## config.mk

```make
export PLATFORM = ihp-sg13g2
export DESIGN_NAME = onehot_encoder_4to2
export DESIGN_NICKNAME = d
export VERILOG_FILES = /design/src/rtl/onehot_encoder_4to2.sv
export SDC_FILE = /design/constraint.sdc
export NUM_CORES = 1
export LEC_CHECK = 0
export ABC_CLOCK_PERIOD_IN_PS = 900
export BUFFER_PORTS_ARGS = -buffer_cell sg13g2_buf_4
export CORE_MARGIN = 18
export CORE_UTILIZATION = 30
export DETAILED_ROUTE_END_ITERATION = 10
export PLACE_DENSITY_LB_ADDON = 0.25
export SYNTH_ARGS = -nofsm -noshare
export SYNTH_HDL_FRONTEND = slang
export SYNTH_SLANG_ARGS = --single-unit
```

## constraint.sdc

```tcl
create_clock -name clk -period 0.9 [get_ports clk]
set_input_delay 0.09 -clock clk [delete_from_list [all_inputs] [get_ports clk]]
set_output_delay 0.09 -clock clk [all_outputs]
set_load 0.01 [all_outputs]
```

## src/rtl/onehot_encoder_4to2.sv

```systemverilog
// Registered 4-to-2 one-hot encoder with non-one-hot flagging, saturating error count and an output FIFO.
// Latency: one cycle from accept to buffer head; backpressure: in_ready = !full, so no word is ever dropped.
module onehot_encoder_4to2 #(
    parameter int DEPTH = 2,
    parameter int CNT_W = 8
) (
    input  logic             clk,
    input  logic             rst_n,
    input  logic             in_valid,
    output logic             in_ready,
    input  logic             y1,
    input  logic             y2,
    input  logic             y3,
    input  logic             y4,
    output logic             out_valid,
    input  logic             out_ready,
    output logic             a,
    output logic             b,
    output logic             err,
    output logic [CNT_W-1:0] err_cnt
);

    localparam int PW = $clog2(DEPTH);
    localparam int OW = $clog2(DEPTH + 1);

    logic [1:0]       r_rst_sync;
    logic [2:0]       r_mem [DEPTH];
    logic [PW-1:0]    r_wr_ptr;
    logic [PW-1:0]    r_rd_ptr;
    logic [OW-1:0]    r_cnt;
    logic [2:0]       r_last;
    logic [CNT_W-1:0] r_err_cnt;

    logic       w_run;
    logic       w_full;
    logic       w_push;
    logic       w_pop;
    logic [1:0] w_code;
    logic       w_err;
    logic [2:0] w_head;

    // Reset asserts asynchronously but releases on a clock edge, so the
    // handshake only opens once the local reset has cleanly deasserted.
    always_ff @(posedge clk or negedge rst_n) begin
        if (!rst_n) begin
            r_rst_sync <= 2'b00;
        end else begin
            r_rst_sync <= {r_rst_sync[0], 1'b1};
        end
    end

    assign w_run = r_rst_sync[1];

    always_comb begin
        w_code = 2'b00;
        if (y4) begin
            w_code = 2'b11;
        end else if (y3) begin
            w_code = 2'b10;
        end else if (y2) begin
            w_code = 2'b01;
        end
    end

    always_comb begin
        w_err = 1'b1;
        case ({y4, y3, y2, y1})
            4'b0001, 4'b0010, 4'b0100, 4'b1000: w_err = 1'b0;
            default:                            w_err = 1'b1;
        endcase
    end

    assign w_full    = (r_cnt == OW'(DEPTH));
    assign in_ready  = w_run & ~w_full;
    assign out_valid = (r_cnt != '0);
    assign w_push    = in_valid & in_ready;
    assign w_pop     = out_valid & out_ready;

    always_ff @(posedge clk or negedge rst_n) begin
        if (!rst_n) begin
            for (int i = 0; i < DEPTH; i++) begin
                r_mem[i] <= '0;
            end
            r_wr_ptr <= '0;
            r_rd_ptr <= '0;
            r_cnt    <= '0;
            r_last   <= '0;
        end else begin
            if (w_push) begin
                r_mem[r_wr_ptr] <= {w_code, w_err};
                r_wr_ptr        <= r_wr_ptr + PW'(1);
            end
            if (w_pop) begin
                r_last   <= r_mem[r_rd_ptr];
                r_rd_ptr <= r_rd_ptr + PW'(1);
            end
            case ({w_push, w_pop})
                2'b10:   r_cnt <= r_cnt + OW'(1);
                2'b01:   r_cnt <= r_cnt - OW'(1);
                default: r_cnt <= r_cnt;
            endcase
        end
    end

    always_ff @(posedge clk or negedge rst_n) begin
        if (!rst_n) begin
            r_err_cnt <= '0;
        end else if (w_push && w_err && (r_err_cnt != {CNT_W{1'b1}})) begin
            r_err_cnt <= r_err_cnt + CNT_W'(1);
        end
    end

    // With the buffer empty the outputs keep showing the last word popped.
    assign w_head       = out_valid ? r_mem[r_rd_ptr] : r_last;
    assign {a, b, err}  = w_head;
    assign err_cnt      = r_err_cnt;

endmodule

```

==> results of run 1 <==
cell families (layout without fill, tap and decap cells):
family | Yosys count | in the layout
AO/OA/AOI/OAI | 6 | 6
XOR/XNOR | 8 | 8
buffers and inverters | 8 | 67
flip-flops | 23 | 23
multiplexers | 20 | 20
other | 1 | 1
AND/OR/NAND/NOR | 36 | 36
path summary, 6_finish.rpt:
| path | to | cells after the start | start | slack [ps] |
|---|---|---|---|---|
| setup / recovery | err_cnt[5] | 4 | err_cnt[1] | -70 |
| hold / removal | err_cnt[2] | 1 | rst_n | 110 |
| setup reg to reg | err_cnt[5] | 4 | err_cnt[1] | -70 |
| hold reg to reg | r_rst_sync[1] | 0 | r_rst_sync[0] | 200 |
| max in group asynchronous | r_mem[2] | 2 | rst_n | 580 |
| min in group clk | r_cnt[1] | 4 | in_valid | 160 |
registers in the layout, indices dropped and copies added (netlist names):
| signal | cells |
|---|---|
| err_cnt | 8 |
| r_mem | 6 |
| r_wr_ptr | 1 |
| r_cnt | 2 |
| r_rd_ptr | 1 |
| r_last | 3 |
| r_rst_sync | 2 |
layout by cell type, fill, tap and decap left out, drive strengths merged:
master	Yosys	routed
nand2	7	7
xor2	4	4
nor2b	3	3
mux2	20	20
dfrbpq	23	23
or2	3	3
xnor2	4	4
tiehi	1	1
nand3	2	2
nor2	4	4
buf	3	61
inv	5	6
a21o	1	1
nand2b	1	1
a22oi	1	1
nor3	3	3
and2	4	4
o21ai	4	4
nand4	9	9
metal layers:
layer / wire, um / vias to the layer above / global-route usage / share of wire
Metal5: 0 / - / 0 / 0
Metal4: 13 / 0 / 0 / 0.0035
Metal3: 1616 / 4 / 0.06048 / 0.44
Metal2: 2064 / 400 / 0.09875 / 0.56
Metal1: - / 490 / - / -
per-stage QoR:
| stage | setup TNS, ps | area (um^2) | util | setup slack, ps |
|---|---|---|---|---|
| after CTS | -338.5 | 2665 | 0.4067 | -61.58 |
| after floorplan | 0 | 2076 | - | 3.464 |
| after global placement | -55.84 | 2544 | 0.3882 | -21.15 |
| final | -319.4 | 2729 | 0.4164 | -71.56 |
| after global routing | -1045 | 2729 | 0.4164 | -123.7 |
| after detailed placement | -161.1 | 2544 | 0.3882 | -51.32 |
power groups by stage:
stage               combinational [W]  sequential (W)  clock, W
floorplan                    0.000639         0.00211         0
finish                        0.00134         0.00208  0.000456
global route                  0.00148         0.00212  0.000511
global placement              0.00123         0.00208         0
detailed placement            0.00126         0.00209         0
CTS                           0.00130         0.00208  0.000475
worst max-delay path, cell delays in order, from the launching register on:
cell and delay, ps:
dfrbpq_2 190, nand4_1 160, nor3_2 150, nand4_1 180
mux2_1 170
cell type report:
type,instances,area share
Clock buffer,7,0.03191
Clock inverter,1,0.001995
Timing Repair Buffer,54,0.2068
Tie cell,1,0.002660
Inverter,5,0.01064
Sequential cell,23,0.4176
Multi-Input combinational cell,70,0.3285
what timing repair did:
action	CTS	global route
gates resized for setup	3	7
setup buffers	3	6
endpoints found under the setup margin	11	24
pin swaps	11	11
endpoints found under the hold margin	0	0
==> results_dict.tcl, run 1 <==
set metrics [dict create \
    synth.distinct_cells 25 \
    report.final.slew_viol_count 0 \
    synth_compound_area_frac 0.02893 \
    grt-ovfl-total 0 \
    yosysSeqAreaShare 0.5447 \
    pwr-share-seq 0.536 \
    first_pass_iters 3 \
    area_delta_synth_final_pct 31.93 \
    grt_first_pass_wirelength_um 5961 \
    cp.required_ps 980 \
    diodes 0 \
    syn_area_um2 2068 \
    io_buffers 20 \
    cp.arrival_ps 1050 \
    drt-initial-drc-count 42 \
    numCtsBuffers 5 \
    status "complete, but fails checks" \
    synth_top_area_frac 0.5447 \
    min_period_ps 971.6 \
    antenna_found_initial 0 \
    route.detailed.drc 0 \
    path_class "reg -> reg" \
    hp-class "in -> async" \
    fmax_ghz 1.029 \
    multi_input_area_um2 896.3 \
    endpoint_kind "flop" \
    die_area_um2 14170 \
    yosysWarnings 1 \
    num_rows 21 \
    synthCells 102 \
    synth_top_cell_by_area "dfrbpq_1" \
    clock_skew_ps 5.210 \
    fillers 410 \
    avgSynthCellArea_um2 20.28 \
    h-tree-depth 2 \
    synth_xor_area_frac 0.05614 \
    yosysMostFrequentCell "dfrbpq_1" \
    yosys.area_share.simple 0.1658 \
    wl_um 3695 \
    internal_power_w 0.002975 \
    clk_pin_slew_ps 50 \
    hold_viol_final 0 \
    dpl.cell_count 144 \
    ff_latch_area_um2 1139 \
    start_util 0.3156 \
    finalWorstSetupSlack_ps -71.56 \
    fin_nets 168 \
    cts_root_buf "buf_4" \
    power_w 0.003878 \
    drive_gt1_frac 0.2981 \
    fp.dieH_um 119.0 \
    cellPowerDensity_nw_per_um2 1421 \
    violations "negative setup slack" \
    dpl.hpwl_um 2843 \
    synthMuxAreaShare 0.1754 \
    cts.sinks 23 \
    drv_fanout 0 \
    first_global_vias 943 \
    startpoint_type "flop" \
    p_sw_w 0.0009033 \
    swShare 0.2329 \
    die_x_um 119.0 \
    grt_max_degree 9 \
    fin_crit_sh 1.080 \
    via_per_inst 5.553 \
    design.core.area_um2 6554 \
    postCtsHoldBufs 0 \
    ant_nets 0 \
    synthFlopType "dfrbpq_1" \
    clockPowerShare 0.118 \
    p_comb_frac 0.346 \
    synth_comb_area_leader "multiplexers" \
    finalSetupViolations 10 \
    instances_no_fill 161 \
    relSlewSlack 0.9331 \
    max_cap_viol_count 0 \
    synth_common_cells "dfrbpq_1, mux2_1, nand4_1" \
    clk_latency_ps 190 \
    cts_tree "built" \
    place_congestion 0.4966 \
    crit_path_max_fanout 3 \
    wire_per_inst_um 22.95 \
    vdd_drop_max_v 0.01313 \
    vias 894 \
    taps 0 \
    tightest_slew_ps 167.7 \
    hold_ws_ps 112.9 \
    rsz0062_at_grt "yes" \
    ys_seq_elements 23 \
    grtUsageTotal 0.03863 \
    synth_nets 110 \
    io_pins 21 \
    power_leakage_nw 253.7 \
    ys_top_cells_by_area "dfrbpq_1, mux2_1, nand4_1" \
    clock_path_buffers 2 \
]
(Power assumes the default switching activity.)
==> run 2: changes to the inputs <==
==> constraint.sdc (replaced) <==
create_clock -name clk -period 0.9 [get_ports clk]
set_input_delay 0.135 -clock clk [delete_from_list [all_inputs] [get_ports clk]]
set_output_delay 0.135 -clock clk [all_outputs]
set_load 0.01 [all_outputs]
==> run 2 against run 1 <==
Compared with the run above: the run still ends with negative setup slack unresolved; clock-buffer cell count unchanged; sequential share of layout area is 1.2 points lower; wire length fell by 1.2%; non-clock buffer count up 7; largest cell class unchanged.
==> results_dict.tcl, run 2 (synthesis results as in run 1) <==
set metrics [dict create \
    hold_ws_ps 149.0 \
    vdd_drop_max_v 0.009110 \
    drt-initial-drc-count 48 \
    die_area_um2 14170 \
    tightest_slew_ps 176.4 \
    num_rows 21 \
    rr_endpoint "r_cnt[0]" \
    endpoint_kind "output pin" \
    hp-class "in -> async" \
    dpl_cell_area_um2 2564 \
    dpl.cell_count 149 \
    cp_cell_sequence "buf_2, nor2_2, mux2_1, buf_4" \
    r2r-start "r_cnt[1]" \
    finalWorstSetupSlack_ps -68.65 \
    max_cap_viol_count 0 \
    cp_slowest_cell "dfrbpq_2" \
    numCtsBuffers 5 \
    first_global_vias 975 \
    relSlewSlack 0.9296 \
    via_per_inst 5.292 \
    final_common_cell "buf_1" \
    die_x_um 119.0 \
    worst-path-buf-inv 2 \
    grt_max_degree 9 \
    reg2regPathDepth 6 \
    area_delta_synth_final_pct 35.61 \
    clk_pin_slew_ps 50 \
    ant_nets 0 \
    drv_fanout 0 \
    startpoint_type "flop" \
    clock_path_buffers 2 \
    final_cell_mix "buf_1, buf_4, mux2_1, dfrbpq_1" \
    largest_reg_flops 8 \
    io_buffers 20 \
    h-tree-depth 2 \
    max_stage_delay_ps 190 \
    route.detailed.drc 0 \
    rsz0062_at_grt "yes" \
    fmax_ghz 1.032 \
    io_pins 21 \
    cts.sinks 23 \
    metal2_length_um 2049 \
    grtUsageTotal 0.03696 \
    fin_crit_sh 1.076 \
    finalSetupViolations 14 \
    path_class "reg -> out" \
    taps 0 \
    cellPowerDensity_nw_per_um2 1411 \
    hold_viol_final 0 \
    start_util 0.3156 \
    first_pass_iters 3 \
    dpl.hpwl_um 2923 \
    report.final.slew_viol_count 0 \
    cpLargestDelayFamily "flip-flops" \
    cp.required_ps 760 \
    antenna_found_initial 0 \
    fin_util 0.4280 \
    diodes 0 \
    cts_root_buf "buf_4" \
    cp.arrival_ps 830 \
    r2r_slack_ps -60 \
    violations "negative setup slack" \
    grt_first_pass_wirelength_um 5911 \
    wl_metal3_um 1600 \
    power_leakage_nw 251.3 \
    wire_per_inst_um 21.73 \
    drive_gt1_frac 0.3036 \
    vias 889 \
    status "complete, but fails checks" \
    fp.dieH_um 119.0 \
    metal4_length_um 0 \
    setup_tns_ps -609.4 \
    final_area_um2 2805 \
    place_congestion 0.4872 \
    clock_skew_ps 6.253 \
    min_period_ps 968.6 \
    instances_no_fill 168 \
    wl_um 3651 \
    fin_nets 175 \
    crit_path_max_fanout 4 \
    clk_latency_ps 190 \
    design.core.area_um2 6554 \
    cts_tree "built" \
    grt-ovfl-total 0 \
]
==> run 2: worst max-delay path by stage <==
stage | start | end | slack [ps] | cells past startpoint
6_report | r_cnt[0] | err | -70 | 4
5_1_grt | r_cnt[1] | r_cnt[0] | -130 | 6
4_1_cts | r_cnt[1] | err | -90 | 4
3_5_place_dp | y4 | err_cnt[6] | -110 | 6
3_3_place_gp | y4 | err_cnt[6] | -70 | 6
2_1_floorplan | err_cnt[1] | err_cnt[5] | 3 | 4
==> run 2: worst register-to-register path, delay by kind of cell (launching register included) <==
kind                      cells  stage delay, ps
DFF                           1             180
xor gates and xnor gates      2             240
AOI/OAI and AO/OA             1             140
buffers and inverters         3             290
==> run 2: through the flow <==
| step | worst slack [ps] | power, W |
|---|---|---|
| floorplan | 3.464 | 0.002749 |
| global placement | -69.59 | 0.003318 |
| detailed placement | -105.1 | 0.003357 |
| CTS | -87.25 | 0.003924 |
| global route | -131.0 | 0.004197 |
| finish | -68.65 | 0.003959 |
==> run 2: per-layer routing <==
metal	up-vias	global-route usage
Metal1	502	-
Metal2	385	0.09437
Metal3	2	0.05794
Metal4	0	0
Metal5	-	0
==> run 2: timing repair <==
action | CTS | global route
hold buffers | 0 | 0
endpoints found under the setup margin | 10 | 25
gates resized for setup | 8 | 8
pin swaps | 10 | 10
setup buffers | 6 | 7
==> run 2: where the power goes <==
part | internal (W) | total [W] | switching [W]
Sequential | 0.00192 | 0.00207 | 0.000151
Combinational | 0.000894 | 0.00143 | 0.000536
Clock | 0.000233 | 0.000460 | 0.000226
Total | 0.00304 | 0.00396 | 0.000914
==> run 2: cell type report <==
type / count / area (um^2)
fillers: 405 / 3749
tie cells: 1 / 7.258
inverters: 5 / 27.22
clock inverters: 1 / 5.443
multi-input cells: 70 / 903.6
clock buffers: 7 / 87.09
flip-flops and latches: 23 / 1138
repair buffers: 61 / 636.9
==> run 3: changes to the inputs <==
--- a/config.mk
+++ b/config.mk
@@ -5,7 +5,7 @@
 export SDC_FILE = /design/constraint.sdc
 export NUM_CORES = 1
 export LEC_CHECK = 0
-export ABC_CLOCK_PERIOD_IN_PS = 900
+export ABC_CLOCK_PERIOD_IN_PS = 1140
 export BUFFER_PORTS_ARGS = -buffer_cell sg13g2_buf_4
 export CORE_MARGIN = 18
 export CORE_UTILIZATION = 30
==> constraint.sdc (replaced) <==
create_clock -name clk -period 1.14 [get_ports clk]
set_input_delay 0.171 -clock clk [delete_from_list [all_inputs] [get_ports clk]]
set_output_delay 0.171 -clock clk [all_outputs]
set_load 0.01 [all_outputs]
==> run 3 against run 2 <==
Compared with the run above: the run now ends clean; cell area fell by 12%; via count fell by 12%; total power shrank 28%; clock skew is 1.8 ps lower; critical endpoint is now err_cnt[5]; largest cell class unchanged.
==> results_dict.tcl, run 3 (synthesis results as in run 1) <==
set metrics [dict create \
    cts_root_buf "buf_4" \
    via_per_inst 5.924 \
    io_buffers 20 \
    setup_tns_ps 0 \
    first_pass_iters 4 \
    min_period_ps 1028 \
    path_class "reg -> reg" \
    vdd_drop_max_v 0.003875 \
    relSlewSlack 0.8954 \
    grt_max_degree 9 \
    fmax_ghz 0.9725 \
    tightest_slew_ps 262.2 \
    endpoint_kind "flop" \
    fin_crit_sh 0.9020 \
    cts.sinks 23 \
    post-cts-setup-buffers 0 \
    crit_path_max_fanout 5 \
    numCtsBuffers 5 \
    first_global_vias 839 \
    status "finished, final reports clean" \
    r2r-start "err_cnt[3]" \
    drt-initial-drc-count 35 \
    num_rows 21 \
    largest_reg_flops 8 \
    wl_um 3109 \
    final_common_cell "buf_4" \
    cp.required_ps 1220 \
    power_leakage_nw 269.5 \
    clk_latency_ps 190 \
    hold_ws_ps 179.5 \
    cellPowerDensity_nw_per_um2 1154 \
    fin_nets 141 \
    r2r_slack_ps 110 \
    cp.arrival_ps 1110 \
    wire_per_inst_um 23.55 \
    report.final.slew_viol_count 0 \
    ant_nets 0 \
    die_area_um2 14170 \
    clock_path_buffers 2 \
    route.detailed.drc 0 \
    design.core.area_um2 6554 \
    fin_util 0.3765 \
    drive_gt1_frac 0.2424 \
    area_delta_synth_final_pct 19.30 \
    taps 0 \
    finalSetupViolations 0 \
    post-place-ws_ps 127.7 \
    postCtsHoldBufs 0 \
    grt-ovfl-total 0 \
    final_cell_mix "buf_4, dfrbpq_1, mux2_1, nand4_1" \
    io_pins 21 \
    max_cap_viol_count 0 \
    place_congestion 0.5028 \
    fillers 412 \
    finalWorstSetupSlack_ps 111.7 \
    die_x_um 119.0 \
    hold_viol_final 0 \
    dpl.hpwl_um 2446 \
    diodes 0 \
    hp-class "in -> async" \
    start_util 0.3156 \
    reg2regPathDepth 4 \
    grt_first_pass_wirelength_um 5083 \
    vias 782 \
    antenna_found_initial 0 \
    clock_skew_ps 4.430 \
    h-tree-depth 2 \
    grtUsageTotal 0.03346 \
    drv_fanout 0 \
    rr_endpoint "err_cnt[5]" \
    cts_tree "built" \
    startpoint_type "flop" \
    fp.dieH_um 119.0 \
    clk_pin_slew_ps 40 \
    rsz0062_at_grt "no" \
]
[run 3: cell types whose count changed in the layout (fill, tap and decap cells not counted)]
| cell | previous run | this run |
|---|---|---|
| buf_1 | 32 | 6 |
| buf_2 | 9 | 1 |
| dfrbpq_1 | 17 | 23 |
| dfrbpq_2 | 6 | 0 |
| buf_8 | 2 | 0 |
| nor3_1 | 0 | 2 |
| nor3_2 | 3 | 1 |
| nand2_1 | 5 | 6 |
| nand2_2 | 2 | 1 |
[run 3: report_power, final]
part / total (W) / internal, W / switching [W]
clock: 0.000335 / 0.000164 / 0.000171
combinational: 0.000864 / 0.000547 / 0.000316
sequential: 0.00165 / 0.00150 / 0.000154
[run 3: stage by stage]
stage | std cells | area [um^2] | power, W
2_1_floorplan | 102 | 2068 | 0.002157
6_report | 132 | 2468 | 0.002849
5_1_grt | 132 | 2468 | 0.003016
4_1_cts | 132 | 2464 | 0.002880
3_5_place_dp | 126 | 2386 | 0.002540
3_3_place_gp | 126 | 2386 | 0.002528
[run 3: critical path, cell delays in order, from the launching register on]
cell	delay [ps]
dfrbpq_1	230
nand4_1	180
nor3_2	150
nand4_1	180
mux2_1	170
[run 3: area by class of cell]
type,count,area [um^2],area share
Inverter,5,27.22,0.01103
Timing Repair Buffer,27,342.9,0.1390
Clock buffer,5,72.58,0.02941
Clock inverter,1,5.443,0.002206
Sequential cell,23,1127,0.4566
Tie cell,1,7.258,0.002941
Multi-Input combinational cell,70,885.4,0.3588
[run 3: how the worst max path moves through the flow]
| stage | depth (start not counted) | end | from |
|---|---|---|---|
| final | 4 | err_cnt[5] | err_cnt[3] |
| after global routing | 4 | err_cnt[7] | err_cnt[3] |
| after CTS | 3 | a | r_cnt[0] |
| after detailed placement | 4 | err_cnt[5] | err_cnt[3] |
| after global placement | 6 | err_cnt[5] | y4 |
| after floorplan | 4 | err_cnt[5] | err_cnt[3] |
[run 3: timing repair]
item | in CTS | in global routing
endpoints found under the hold margin | 0 | 0
resized for setup | 0 | 1
endpoints found under the setup margin | 0 | 3
[run 3: metal layers]
| layer | track usage | routed length, um | vias up |
|---|---|---|---|
| Metal1 | - | - | 431 |
| Metal2 | 0.07550 | 1534 | 345 |
| Metal3 | 0.05997 | 1554 | 6 |
| Metal4 | 0 | 20 | 0 |
| Metal5 | 0 | 0 | - |
